===== config.mk =====
export PLATFORM = ihp-sg13g2
export DESIGN_NAME = bcd_entry
export DESIGN_NICKNAME = d
export VERILOG_FILES = /design/src/rtl/bcd_entry.sv
export SDC_FILE = /design/constraint.sdc
export NUM_CORES = 1
export LEC_CHECK = 0
export ABC_AREA = 1
export BUFFER_PORTS_ARGS = -buffer_cell sg13g2_buf_2
export CAP_MARGIN = 5
export CORE_UTILIZATION = 50
export DETAILED_ROUTE_END_ITERATION = 12
export PLACE_DENSITY = 0.75
export SETUP_SLACK_MARGIN = 0.3
export SLEW_MARGIN = 20
export SYNTH_ARGS = -nofsm -noshare
export SYNTH_HDL_FRONTEND = slang
export SYNTH_SLANG_ARGS = --single-unit

===== constraint.sdc =====
create_clock -name clk -period 1.47 [get_ports clk]
set_clock_uncertainty 0.2 [all_clocks]
set_input_delay 0.147 -clock clk [delete_from_list [all_inputs] [get_ports clk]]
set_output_delay 0.147 -clock clk [all_outputs]
set_load 0.02 [all_outputs]

===== src/rtl/bcd_entry.sv =====
// Keypad-driven 3-digit signed BCD entry register with edge-detected key events.
// Optional feature: define BACKSPACE_EN to enable key E as backspace while entering.
module bcd_entry (
  input  logic       clk,
  input  logic       rst,
  input  logic       key_valid,
  input  logic [3:0] key_code,
  output logic [3:0] BCD0,
  output logic [3:0] BCD1,
  output logic [3:0] BCD2,
  output logic [3:0] BCD3,
  output logic [1:0] digit_count,
  output logic       entry_done
);

  localparam logic [3:0] BLANK   = 4'hF;
  localparam logic [3:0] NEG     = 4'hB;
  localparam logic [3:0] K_NEG   = 4'hA;
  localparam logic [3:0] K_CLEAR = 4'hC;
  localparam logic [3:0] K_ENTER = 4'hD;
`ifdef BACKSPACE_EN
  localparam logic [3:0] K_BKSP  = 4'hE;
`endif

  typedef enum logic [1:0] {EMPTY, ENTRY, HELD} state_t;

  state_t     state_q, state_d;
  logic       kv_q;
  logic [3:0] bcd0_q, bcd0_d, bcd1_q, bcd1_d, bcd2_q, bcd2_d, bcd3_q, bcd3_d;
  logic [1:0] cnt_q, cnt_d;
  logic       done_q, done_d;
  logic       key_ev;

  // A held key yields a single event: only the rising edge of key_valid counts.
  assign key_ev = key_valid & ~kv_q;

  always_comb begin
    state_d = state_q;
    bcd0_d  = bcd0_q;
    bcd1_d  = bcd1_q;
    bcd2_d  = bcd2_q;
    bcd3_d  = bcd3_q;
    cnt_d   = cnt_q;
    done_d  = 1'b0;
    if (key_ev) begin
      if (key_code <= 4'd9) begin
        case (state_q)
          EMPTY: begin
            bcd0_d  = key_code;
            cnt_d   = 2'd1;
            state_d = ENTRY;
          end
          ENTRY: begin
            // A lone zero is replaced rather than shifted, so no leading zeros appear.
            if (cnt_q == 2'd1 && bcd0_q == 4'd0) begin
              bcd0_d = key_code;
            end else if (cnt_q != 2'd3) begin
              bcd2_d = bcd1_q;
              bcd1_d = bcd0_q;
              bcd0_d = key_code;
              cnt_d  = cnt_q + 2'd1;
            end
          end
          HELD: begin
            bcd3_d  = BLANK;
            bcd2_d  = BLANK;
            bcd1_d  = BLANK;
            bcd0_d  = key_code;
            cnt_d   = 2'd1;
            state_d = ENTRY;
          end
          default: state_d = EMPTY;
        endcase
      end else begin
        case (key_code)
          K_NEG: begin
            if (state_q == HELD) begin
              bcd3_d  = NEG;
              bcd2_d  = BLANK;
              bcd1_d  = BLANK;
              bcd0_d  = BLANK;
              cnt_d   = 2'd0;
              state_d = EMPTY;
            end else begin
              bcd3_d = (bcd3_q == NEG) ? BLANK : NEG;
            end
          end
          K_CLEAR: begin
            bcd3_d  = BLANK;
            bcd2_d  = BLANK;
            bcd1_d  = BLANK;
            bcd0_d  = BLANK;
            cnt_d   = 2'd0;
            state_d = EMPTY;
          end
          K_ENTER: begin
            if (state_q == ENTRY) begin
              done_d  = 1'b1;
              state_d = HELD;
            end
          end
`ifdef BACKSPACE_EN
          K_BKSP: begin
            if (state_q == ENTRY) begin
              bcd0_d = bcd1_q;
              bcd1_d = bcd2_q;
              bcd2_d = BLANK;
              cnt_d  = cnt_q - 2'd1;
              if (cnt_q == 2'd1) state_d = EMPTY;
            end
          end
`endif
          default: ;
        endcase
      end
    end
  end

  always_ff @(posedge clk) begin
    if (rst) begin
      state_q <= EMPTY;
      kv_q    <= 1'b0;
      bcd0_q  <= BLANK;
      bcd1_q  <= BLANK;
      bcd2_q  <= BLANK;
      bcd3_q  <= BLANK;
      cnt_q   <= 2'd0;
      done_q  <= 1'b0;
    end else begin
      state_q <= state_d;
      kv_q    <= key_valid;
      bcd0_q  <= bcd0_d;
      bcd1_q  <= bcd1_d;
      bcd2_q  <= bcd2_d;
      bcd3_q  <= bcd3_d;
      cnt_q   <= cnt_d;
      done_q  <= done_d;
    end
  end

  assign BCD0        = bcd0_q;
  assign BCD1        = bcd1_q;
  assign BCD2        = bcd2_q;
  assign BCD3        = bcd3_q;
  assign digit_count = cnt_q;
  assign entry_done  = done_q;

endmodule

== Word-level counts from Yosys, hierarchy flattened ==
Index checks and enable logic that the tools add are counted.
Cells by class
  $add $sub $neg: 1
  order comparisons: 1
  equality and inequality tests: 17
  muxes and demuxes: 29
  bitwise operators: 4
  reduce and logical (&&, ||, !) cells: 12
Operators by type and width (number)
  2-to-1 mux 4 bit: 11
  case mux 4 bit (2 select lines): 5
  == test 4 bit, second input constant: 4
  2-to-1 mux 2 bit: 6
  != test 3 bit, second input constant: 4
  case mux 2 bit (2 select lines): 3
  AND reduction 6 bit: 2
  AND reduction 5 bit: 2
  2-to-1 mux 3 bit: 2
  case mux 2 bit (3 select lines): 1
  == test 2 x 1 -> 1 bit, second input constant: 2
  <= comparator 4 bit, second input constant: 1
  zero test 4 bit: 1
  != test 2 bit, second input constant: 2
  != test 4 bit, second input constant: 1
  nonzero test 4 bit: 1
  OR reduction 4 bit: 1
  != test 3 x 1 -> 1 bit, second input constant: 1
  != test 3 x 2 -> 1 bit, second input constant: 1
  inverter 1 bit: 3
  AND reduction 3 bit: 1
  nonzero test 3 bit: 1
  adder 2 x 1 -> 2 bit, second input constant: 1
  == test 2 bit, second input constant: 1
  6 further kinds: 6
Storage, ports and cells
  register bits: 22
  input bits: 7
  output and inout bits: 19
  logic and storage cells: 72

== Logic depth before layout (Yosys ltp) ==
Gate-level depths: netlist of the first run.
  word-level depth: 5
  gate-level depth with buffers: 10
  mapped depth without buffers: 10

== Worst setup path before layout of the first run ==
No wires, ideal clock.
  path kind: reg-to-reg
  start point: register state_q[1]
  end point: register cnt_q[0], in the netlist digit_count[0]
  setup time: 0.119 ns
  data arrival time: 0.838 ns
  required time: 1.151 ns
  slack: 0.313 ns
  cell stages (with the launch flop): 10
  path buffers: 0
  clock period less this slack: 1.157 ns
  cell sequence: dfrbpq_1 > inv_1 > nand3_1 > nor2b_1 > nand2_1 > nand2_2 > nor3_2 > nand2_2 > nand2_1 > nor2b_2
On the way
  cells in the longest elaborated chain, start to end: 4
  elaborated cells on any way between the ends: 11
  classes of those cells: 6 x eq/ne; 2 x mux; 3 x reduce/logical
RTL lines
  from (decl): line 27  | state_t state_q, state_d;
  from (signal assigned): line 130  | state_q <= state_d;
  == test 2 bit / zero test 2 bit (equally long branches): line 47, 77
  OR reduction 2 bit (no source line)
  != test 3 x 2 -> 1 bit (no source line) / case mux 2 bit (2 select lines) (equally long branches)
  AND reduction 6 bit (no source line) / 2-to-1 mux 2 bit (equally long branches)
  to (signal assigned): line 136  | cnt_q <= cnt_d;
  to (decl): line 30  | logic [1:0] cnt_q, cnt_d;
Parallel ways exist; a longest one is shown, timed or not.
A chain may end at the register's enable or synchronous reset.

== Final worst setup path of the first run ==
  start point: register state_q[1]
  end point: register bcd2_q[3], in the netlist BCD2[3]
On the way
  cells in the longest elaborated chain, start to end: 3
  elaborated cells on any way between the ends: 9
  classes of those cells: 6 x eq/ne; 2 x mux; 1 x reduce/logical
RTL lines
  == test 2 bit / == test 2 x 1 -> 1 bit (equally long branches): line 47, 77
  != test 3 x 1 -> 1 bit (no source line) (tied with other cells)
  AND reduction 6 bit (no source line) / 2-to-1 mux 4 bit (equally long branches)
  to (signal assigned): line 125  | bcd2_q <= BLANK;
  to (signal assigned): line 134  | bcd2_q <= bcd2_d;
  to (decl): line 29  | logic [3:0] bcd0_q, bcd0_d, bcd1_q, bcd1_d, bcd2_q, bcd2_d, bcd3_q, bcd3_d;
Parallel ways exist; a longest one is shown, timed or not.

==> flow_metrics.py, run 1 <==
metrics = {
    "die": {
        "coreArea_mm2": 0.00374,
        "tap_cells": 0,
        "die_height_um": 97.3,
        "fp-row-count": 16,
        "design.die.area_mm2": 0.00947,
        "ios": 26,
        "die_w_um": 97.3,
        "start_util_pct": 51.8,
    },
    "setup_path": {
        "cp.depth": 8,
        "critPathTopFamily": "buffers and inverters",
        "cp_cell_sequence": "buf_1 -> nor2_2 -> inv_1 -> o21ai_1 -> nand2_2 -> buf_8 -> a21oi_1 -> o21ai_1",
        "startpoint_type": "register",
        "critPathKind": "register to register",
        "critPathRequiredTime_ns": 1.34,
        "critical_path_buf_inv_count": 3,
        "reg2regPathDepth": 8,
        "endpoint_kind": "register",
        "slowest_delay_ns": 0.22,
        "crit_arrival_ns": 1.12,
        "crit_top_cell": "o21ai_1",
        "crit_path_max_fanout": 8,
        "critical-path-slowest-cell": "dfrbpq_2",
    },
    "cts": {
        "tritoncts": "done",
        "cts.clk_slew.worst_paths_ns": 0.06,
        "root_buffer": "buf_2",
        "clockBufferDepth": 2,
        "cts_max_level": 2,
        "clock-sinks": 19,
        "cts_buffers": 5,
        "clock_latency_ns": 0.20,
    },
    "timing": {
        "setup_violations": 0,
        "min_period_over_period_pct": 85.4,
        "fmax_mhz": 796,
        "final_hold_viol_count": 0,
        "worst_pin_slew_ns": 0.289,
        "fin_tns_setup_ns": 0,
        "slew_violations": 0,
        "fin_crit_ns": 1.26,
        "rsz0062_at_grt": "yes",
        "fin_ws_ns": 0.214,
        "slew_headroom_pct": 88.5,
        "drv_fanout": 0,
    },
    "synthesis": {
        "seq_area_frac_synth_pct": 47.9,
        "yosysTopAreaCell": "dfrbpq_1",
        "ys_seq_elements": 19,
        "syn_area_mm2": 0.00194,
        "synthDistinctLibCells": 22,
        "synth_flop_cell": "dfrbpq_1",
        "netlist_instances": 139,
        "syn_avg_cell_area_um2": 14.0,
        "synth_area_leaders": "dfrbpq_1, o21ai_1, nor2_1",
        "synth-warning-count": 1,
        "synth_top_area_share_pct": 47.9,
    },
    "route": {
        "vias": 1081,
        "viasPerCell": 5.33,
        "drt_iter0_drc": 45,
        "routed_wirelength_um": 3950,
        "antenna_left": 0,
        "dr.pass1.iters": 4,
        "drc": 0,
        "routedWlPerCell_um": 19.5,
    },
    "placed_design": {
        "routabilityCongestion": 0.478,
        "place.port_buffers": 22,
        "post-dp-hpwl_um": 2810,
        "place_ws_ns": 0.0515,
    },
    "min_path": {
        "worstHoldPathCells": 4,
        "hp-class": "input port to register",
    },
    "pwr": {
        "leakagePower_nw": 85.7,
        "ir_drop_uv": 6740,
        "powerDensity_mw_per_mm2": 425,
    },
    "global_routing": {
        "antenna_found_initial": 0,
        "grt_pass1_vias": 1046,
        "globalRouteOverflowTotal": 0,
        "track_usage_pct": 6.21,
        "grt_max_degree": 9,
        "grt_pass1_wl_um": 6230,
    },
    "flow_run": {
        "maxCapViolations": 0,
    },
    "status": {
        "outcome": "complete, no violations",
    },
    "finish": {
        "fin_nets": 211,
        "syn_to_final_growth_pct": 35.6,
        "drive_gt1_share_pct": 32.5,
        "n_antenna_cell": 0,
    },
}
[layer usage]
layer   global-route usage [%]  up-vias  routed length, um
Metal1                       -      563                  -
Metal2                    17.5      480               2200
Metal3                    8.59       38               1560
Metal4                       0        0                195
Metal5                       0        -                  0
[cell families after synthesis]
family                 Yosys count  synth area share, %
AND/OR/NAND/NOR                 62                 27.4
AO/OA/AOI/OAI                   32                 15.6
buffers and inverters           25                 8.69
flip-flops                      19                 47.9
other                            1                0.374
[report_power, final]
group / total (mW) / internal, mW / switching, mW
clock network: 0.181 / 0.0697 / 0.111
logic: 0.209 / 0.0879 / 0.121
registers: 0.730 / 0.708 / 0.0214
[cells in the mapped netlist, types with 2 or more instances]
cell,number
nor2_1,21
nor2_2,2
inv_2,3
nand2_2,5
nor3_2,2
a21oi_2,2
nand3_1,6
inv_1,16
a21oi_1,12
o21ai_1,17
nor2b_2,2
nand2_1,19
dfrbpq_1,19
buf_1,5
[sequential cells by signal, summed over array words and instances, names as in the netlist]
signal       cells
BCD0             4
BCD1             4
BCD2             4
BCD3             1
digit_count      2
entry_done       1
kv_q             1
state_q          2
[stage by stage]
step	cell area, um2	instances	power (mW)	utilization [%]	hold WS [ns]
floorplan	2090	160	0.847	-	0.0386
global placement	2290	182	0.899	61.2	0.109
detailed placement	2290	182	0.905	61.2	0.110
CTS	2570	201	1.11	68.6	0.0123
global route	2630	203	1.18	70.3	0.00500
finish	2630	203	1.12	70.3	0.0166
[final cells by class]
cell class	instances	area (um2)
Tie cell	22	160
Sequential cell	19	936
Timing Repair Buffer	43	468
Inverter	19	125
Multi-Input combinational cell	94	893
Fill cell	188	1110
Clock inverter	1	5.44
Clock buffer	5	45.4
[worst register-to-register path, stage delays in order, from the launching register on]
cell	delay [ns]
dfrbpq_2	0.22
buf_1	0.09
nor2_2	0.09
inv_1	0.06
o21ai_1	0.12
nand2_2	0.11
buf_8	0.11
a21oi_1	0.07
o21ai_1	0.06
[worst paths after layout]
path | startpoint | slack, ns | end
max | state_q[1]$_SDFFE_PP0P_ | 0.21 | BCD2[3]$_SDFFE_PP1P_
min | key_valid | 0.02 | entry_done$_SDFF_PP0_
max reg2reg | state_q[1]$_SDFFE_PP0P_ | 0.21 | BCD2[3]$_SDFFE_PP1P_
min reg2reg | BCD0[3]$_SDFFE_PP1P_ | 0.13 | BCD0[3]$_SDFFE_PP1P_
[cells in the final DEF (no fill, tap or decap), types with 2 or more instances in the layout]
master | Yosys | final
a21oi_1 | 12 | 8
a21oi_2 | 2 | 6
buf_1 | 5 | 9
buf_2 | 0 | 29
buf_8 | 1 | 3
dfrbpq_1 | 19 | 16
dfrbpq_2 | 0 | 3
dlygate4sd3_1 | 0 | 7
inv_1 | 16 | 16
inv_2 | 3 | 2
nand2_1 | 19 | 13
nand2_2 | 5 | 11
nand3_1 | 6 | 6
nor2_1 | 21 | 17
nor2_2 | 2 | 6
nor2b_2 | 2 | 2
nor3_2 | 2 | 2
o21ai_1 | 17 | 17
tiehi | 1 | 22
[timing repair]
action / CTS / global route
resized for setup: 17 / 12
pin swaps: 1 / 1
setup buffers: 6 / 2
hold buffers: 7 / 0
hold endpoints to repair: 12 / 0
endpoints found under the setup margin: 14 / 17
(Power assumes the default switching activity.)
==> run 2: changes to the inputs <==
--- a/config.mk
+++ b/config.mk
@@ -8,9 +8,9 @@
 export ABC_AREA = 1
 export BUFFER_PORTS_ARGS = -buffer_cell sg13g2_buf_2
 export CAP_MARGIN = 5
-export CORE_UTILIZATION = 50
+export CORE_UTILIZATION = 49
 export DETAILED_ROUTE_END_ITERATION = 12
-export PLACE_DENSITY = 0.75
+export PLACE_DENSITY = 0.77
 export SETUP_SLACK_MARGIN = 0.3
 export SLEW_MARGIN = 20
 export SYNTH_ARGS = -nofsm -noshare
==> constraint.sdc (replaced) <==
create_clock -name clk -period 1 [get_ports clk]
set_clock_uncertainty 0.2 [all_clocks]
set_input_delay 0.1 -clock clk [delete_from_list [all_inputs] [get_ports clk]]
set_output_delay 0.1 -clock clk [all_outputs]
set_load 0.02 [all_outputs]
==> run 2 against run 1 <==
Effect of this change: the flow now finishes with violations (hold timing, setup timing); non-clock buffer count grew 34; sequential share of layout area down 6.2 points; combinational power grew 140%; worst setup slack got worse by 0.47 ns; die area is 1.3% higher; clock power is 72% higher; first-iteration DRC count rose to 3.4 times the previous value; sequential power increased by 48%; routed wire length grew 38%; power up 69%; critical endpoint is now BCD2[2]$_SDFFE_PP1P_.
==> flow_metrics.py, run 2 (same netlist as run 1, synthesis figures left out) <==
metrics = {
    "status": {
        "outcome": "finished with violations",
        "violations": "hold timing, setup timing",
    },
    "finish": {
        "multiInputGateArea_um2": 914,
        "final_common_cell": "buf_1",
        "layout_common_cells": "buf_1, tiehi, buf_2",
        "nFillCells": 120,
        "drive_gt1_share_pct": 41.8,
        "syn_to_final_growth_pct": 68.3,
        "seq_area_um2": 958,
        "fin_nets": 245,
        "n_antenna_cell": 0,
    },
    "global_routing": {
        "grt_max_degree": 9,
        "grt_pass1_wl_um": 8150,
        "globalRouteOverflowTotal": 0,
        "track_usage_pct": 8.00,
        "grt_pass1_vias": 1251,
        "antenna_found_initial": 0,
    },
    "timing": {
        "slew_headroom_pct": 91.9,
        "drv_fanout": 0,
        "fmax_mhz": 799,
        "fin_tns_setup_ns": -3.63,
        "slew_violations": 0,
        "final_hold_viol_count": 6,
        "min_period_over_period_pct": 125,
        "setup_violations": 17,
        "rsz0062_at_grt": "yes",
        "hold_slack_ns": -0.127,
        "fin_crit_ns": 1.25,
        "fin_ws_ns": -0.251,
        "worst_pin_slew_ns": 0.202,
    },
    "die": {
        "fp-row-count": 16,
        "coreArea_mm2": 0.00377,
        "die_height_um": 97.9,
        "start_util_pct": 51.4,
        "design.die.area_mm2": 0.00959,
        "die_w_um": 97.9,
        "tap_cells": 0,
        "ios": 26,
    },
    "cts": {
        "clockBufferDepth": 2,
        "root_buffer": "buf_2",
        "cts_max_level": 2,
        "tritoncts": "done",
        "clock-sinks": 19,
        "cts.clk_slew.worst_paths_ns": 0.07,
        "cts_buffers": 5,
        "clock_latency_ns": 0.19,
    },
    "pwr": {
        "leakagePower_nw": 67.4,
        "ir_drop_uv": 5600,
        "powerDensity_mw_per_mm2": 579,
    },
    "min_path": {
        "hp-class": "input port to register",
    },
    "setup_path": {
        "startpoint_type": "register",
        "ff2ff_setup_slack_ns": -0.25,
        "critPathRequiredTime_ns": 0.86,
        "crit_top_cell": "o21ai_1",
        "endpoint_kind": "register",
        "slowest_delay_ns": 0.21,
        "cp_cell_sequence": "inv_1 -> nor2_1 -> nand3_1 -> inv_2 -> o21ai_1 -> nand2_2 -> buf_4 -> a21oi_1 -> o21ai_1",
        "crit_path_max_fanout": 7,
        "crit_arrival_ns": 1.11,
        "critPathKind": "register to register",
        "critical-path-slowest-cell": "dfrbpq_2",
    },
    "route": {
        "routed_wirelength_um": 5440,
        "drc": 0,
        "vias": 1318,
        "dr.pass1.iters": 4,
        "drt_iter0_drc": 154,
        "viasPerCell": 5.51,
        "routedWlPerCell_um": 22.8,
        "antenna_left": 0,
    },
    "placed_design": {
        "post-dp-hpwl_um": 3330,
        "routabilityCongestion": 0.476,
        "place.port_buffers": 22,
    },
    "flow_run": {
        "maxCapViolations": 0,
    },
}
==> run 2: cell types whose count changed in the layout (fill, tap and decap cells not counted), moves of 3 or more <==
cell / before / now
buf_8: 3 / 19
dfrbpq_1: 16 / 4
dfrbpq_2: 3 / 15
buf_4: 0 / 4
inv_1: 16 / 11
buf_16: 0 / 3
inv_2: 2 / 6
dlygate4sd3_1: 7 / 0
buf_2: 29 / 20
buf_1: 9 / 38
==> run 2: worst paths after layout <==
check | startpoint | end | cells past startpoint
worst max-delay path | digit_count[0]$_SDFFE_PP0P_ | BCD2[2]$_SDFFE_PP1P_ | 9
worst min-delay path | rst | state_q[1]$_SDFFE_PP0P_ | 2
worst max register to register | digit_count[0]$_SDFFE_PP0P_ | BCD2[2]$_SDFFE_PP1P_ | 9
worst min register to register | state_q[1]$_SDFFE_PP0P_ | state_q[1]$_SDFFE_PP0P_ | 2
==> run 2: what timing repair did <==
| action | CTS | global route |
|---|---|---|
| resized for setup | 42 | 27 |
| pin swaps | 5 | 8 |
| endpoints found under the hold margin | 7 | 5 |
| setup endpoints to repair | 34 | 34 |
| setup buffers | 10 | 4 |
==> run 2: routing by layer <==
metal / part of all wire (%) / global-route usage, % / wire length, um / vias to the layer above
Metal1: - / - / - / 634
Metal2: 57 / 23.5 / 3080 / 593
Metal4: 9.1 / 0.524 / 494 / 2
Metal5: 0.33 / 0 / 18 / -
Metal3: 34 / 9.87 / 1850 / 89
==> run 2: metrics by stage <==
| stage | setup WS [ns] | utilization, % | cells | total power, mW | instance area, um2 |
|---|---|---|---|---|---|
| after global placement | -0.153 | 69.1 | 217 | 1.38 | 2610 |
| after CTS | -0.193 | 81.8 | 235 | 1.81 | 3090 |
| after global routing | -0.323 | 86.6 | 239 | 1.96 | 3270 |
| after floorplan | -0.154 | - | 160 | 1.26 | 2140 |
| after detailed placement | -0.237 | 69.1 | 217 | 1.39 | 2610 |
| final | -0.251 | 86.6 | 239 | 1.89 | 3270 |
==> run 2: critical path, delay by kind of cell, from the launching register on <==
family                 cells  cell delay, ns
and+or+nand+nor            3            0.28
DFF                        1            0.21
buffers and inverters      3            0.23
AOI/OAI and AO/OA          3            0.21
==> run 2: final cells by class <==
class                           count  share of cell area, %
Multi-Input combinational cell     94                   28.0
Clock buffer                        7                   1.83
Sequential cell                    19                   29.3
Tie cell                           22                   4.89
Timing Repair Buffer               77                   31.8
Clock inverter                      1                  0.167
Inverter                           19                   4.00
==> run 2: where the power goes <==
group,internal [mW],switching (mW),total (mW)
Combinational,0.264,0.234,0.499
Clock,0.125,0.185,0.311
Sequential,1.05,0.0321,1.08
Total,1.44,0.452,1.89
==> run 3: changes to the inputs <==
--- a/config.mk
+++ b/config.mk
@@ -8,9 +8,9 @@
 export ABC_AREA = 1
 export BUFFER_PORTS_ARGS = -buffer_cell sg13g2_buf_2
 export CAP_MARGIN = 5
-export CORE_UTILIZATION = 49
+export CORE_UTILIZATION = 50
 export DETAILED_ROUTE_END_ITERATION = 12
-export PLACE_DENSITY = 0.77
+export PLACE_DENSITY = 0.75
 export SETUP_SLACK_MARGIN = 0.3
 export SLEW_MARGIN = 20
 export SYNTH_ARGS = -nofsm -noshare
==> constraint.sdc (replaced) <==
create_clock -name clk -period 1.5 [get_ports clk]
set_clock_uncertainty 0.2 [all_clocks]
set_input_delay 0.15 -clock clk [delete_from_list [all_inputs] [get_ports clk]]
set_output_delay 0.15 -clock clk [all_outputs]
set_load 0.02 [all_outputs]
==> run 3 against run 2 <==
Effect of this change: the run now ends clean; worst hold slack better by 0.15 ns; largest cell class is now flip-flops and latches; final cell count decreased by 13%; critical path type unchanged; worst setup slack better by 0.53 ns; combinational power is 58% lower; routed wire length down 29%.
==> flow_metrics.py, run 3 (same netlist as run 1, synthesis figures left out) <==
metrics = {
    "timing": {
        "fmax_mhz": 821,
        "fin_crit_ns": 1.22,
        "worst_pin_slew_ns": 0.165,
        "fin_tns_setup_ns": 0,
        "min_period_over_period_pct": 81.2,
        "slew_headroom_pct": 93.4,
        "slew_violations": 0,
        "rsz0062_at_grt": "yes",
        "final_hold_viol_count": 0,
        "setup_violations": 0,
        "drv_fanout": 0,
    },
    "global_routing": {
        "grt_pass1_wl_um": 6200,
        "track_usage_pct": 6.03,
        "grt_pass1_vias": 1039,
        "antenna_found_initial": 0,
        "globalRouteOverflowTotal": 0,
        "grt_max_degree": 9,
    },
    "finish": {
        "layout_common_cells": "buf_2, tiehi, buf_1",
        "drive_gt1_share_pct": 33.0,
        "n_antenna_cell": 0,
        "stdcell_count": 209,
        "fin_nets": 217,
        "design_area_mm2": 0.00266,
        "syn_to_final_growth_pct": 36.8,
        "final_common_cell": "buf_2",
    },
    "route": {
        "routed-wl-metal4_um": 111,
        "drt_iter0_drc": 42,
        "vias": 1071,
        "antenna_left": 0,
        "drc": 0,
        "metal2_length_um": 2150,
        "viasPerCell": 5.12,
        "routedWlPerCell_um": 18.6,
        "routed-wl-metal3_um": 1630,
        "routed_wirelength_um": 3890,
        "dr.pass1.iters": 4,
    },
    "min_path": {
        "hp-class": "input port to register",
    },
    "setup_path": {
        "critPathRequiredTime_ns": 1.37,
        "endpoint_kind": "register",
        "crit_arrival_ns": 1.09,
        "critPathKind": "register to register",
        "crit_path_max_fanout": 4,
        "startpoint_type": "register",
    },
    "cts": {
        "cts_buffers": 5,
        "root_buffer": "buf_2",
        "clockBufferDepth": 2,
        "cts.clk_slew.worst_paths_ns": 0.06,
        "cts_max_level": 2,
        "clock_latency_ns": 0.19,
        "clock-sinks": 19,
        "tritoncts": "done",
    },
    "pwr": {
        "leakagePower_nw": 84.6,
        "ir_drop_uv": 3280,
        "power_mw": 1.10,
        "powerDensity_mw_per_mm2": 416,
    },
    "die": {
        "die_height_um": 97.3,
        "tap_cells": 0,
        "fp-row-count": 16,
        "ios": 26,
        "die_w_um": 97.3,
        "design.die.area_mm2": 0.00947,
        "start_util_pct": 51.8,
        "coreArea_mm2": 0.00374,
    },
    "placed_design": {
        "routabilityCongestion": 0.478,
        "post-dp-hpwl_um": 2880,
        "place.port_buffers": 22,
        "dp.cells": 182,
        "dpl_cell_area_mm2": 0.00229,
    },
    "status": {
        "outcome": "complete, no violations",
    },
    "flow_run": {
        "maxCapViolations": 0,
    },
}
## run 3: changes by cell type in the layout (fill, tap and decap cells not counted), sizes merged
cell | previous run | this run
dlygate4sd3 | 0 | 4
buf | 84 | 50
## run 3: cell type report
class | count | area, um2
Timing Repair Buffer | 49 | 484
Clock buffer | 5 | 45.4
Tie cell | 22 | 160
Fill cell | 182 | 1090
Sequential cell | 19 | 940
Multi-Input combinational cell | 94 | 893
Inverter | 19 | 129
Clock inverter | 1 | 5.44
## run 3: path summary, 6_finish.rpt
path,startpoint,depth (start not counted),end,slack (ns)
max,state_q[0]$_SDFFE_PP0P_,9,digit_count[1]$_SDFFE_PP0P_,0.28
min reg2reg,BCD2[1]$_SDFFE_PP1P_,2,BCD2[1]$_SDFFE_PP1P_,0.14
max reg2reg,state_q[0]$_SDFFE_PP0P_,9,digit_count[1]$_SDFFE_PP0P_,0.28
min,key_code[1],3,entry_done$_SDFF_PP0_,0.02
## run 3: critical path, cell delays in order (launching register included)
cell	delay, ns
dfrbpq_2	0.21
inv_4	0.04
nand2_2	0.06
nand2_2	0.05
nand2_2	0.08
nor3_2	0.15
buf_2	0.13
nand2_2	0.06
nand2_1	0.04
nor2b_2	0.09
## run 3: power breakdown
part           switching (mW)  internal [mW]
sequential             0.0216          0.696
clock                   0.108         0.0682
combinational           0.121         0.0888
total                   0.251          0.853
## run 3: through the flow
stage	utilization [%]	setup WS (ns)	hold WS, ns
after floorplan	-	0.343	0.0416
after global placement	61.0	0.177	0.112
after detailed placement	61.0	0.0657	0.114
after CTS	66.8	0.308	0.00543
after global routing	70.9	0.219	0.00676
final	70.9	0.282	0.0204
## run 3: layer usage
layer   vias up  GRT usage, %  part of all wire (%)
Metal5        -             0                     0
Metal4        0             0                   2.9
Metal3       21          8.51                    42
Metal2      469          16.7                    55
Metal1      581             -                     -
## run 3: timing repair
| item | CTS | global route |
|---|---|---|
| gates resized for setup | 10 | 21 |
| hold buffers | 4 | 0 |
| setup endpoints to repair | 14 | 16 |
| hold endpoints to repair | 7 | 0 |
| pin swaps | 1 | 4 |
| gates cloned | 0 | 0 |
| setup buffers | 9 | 8 |
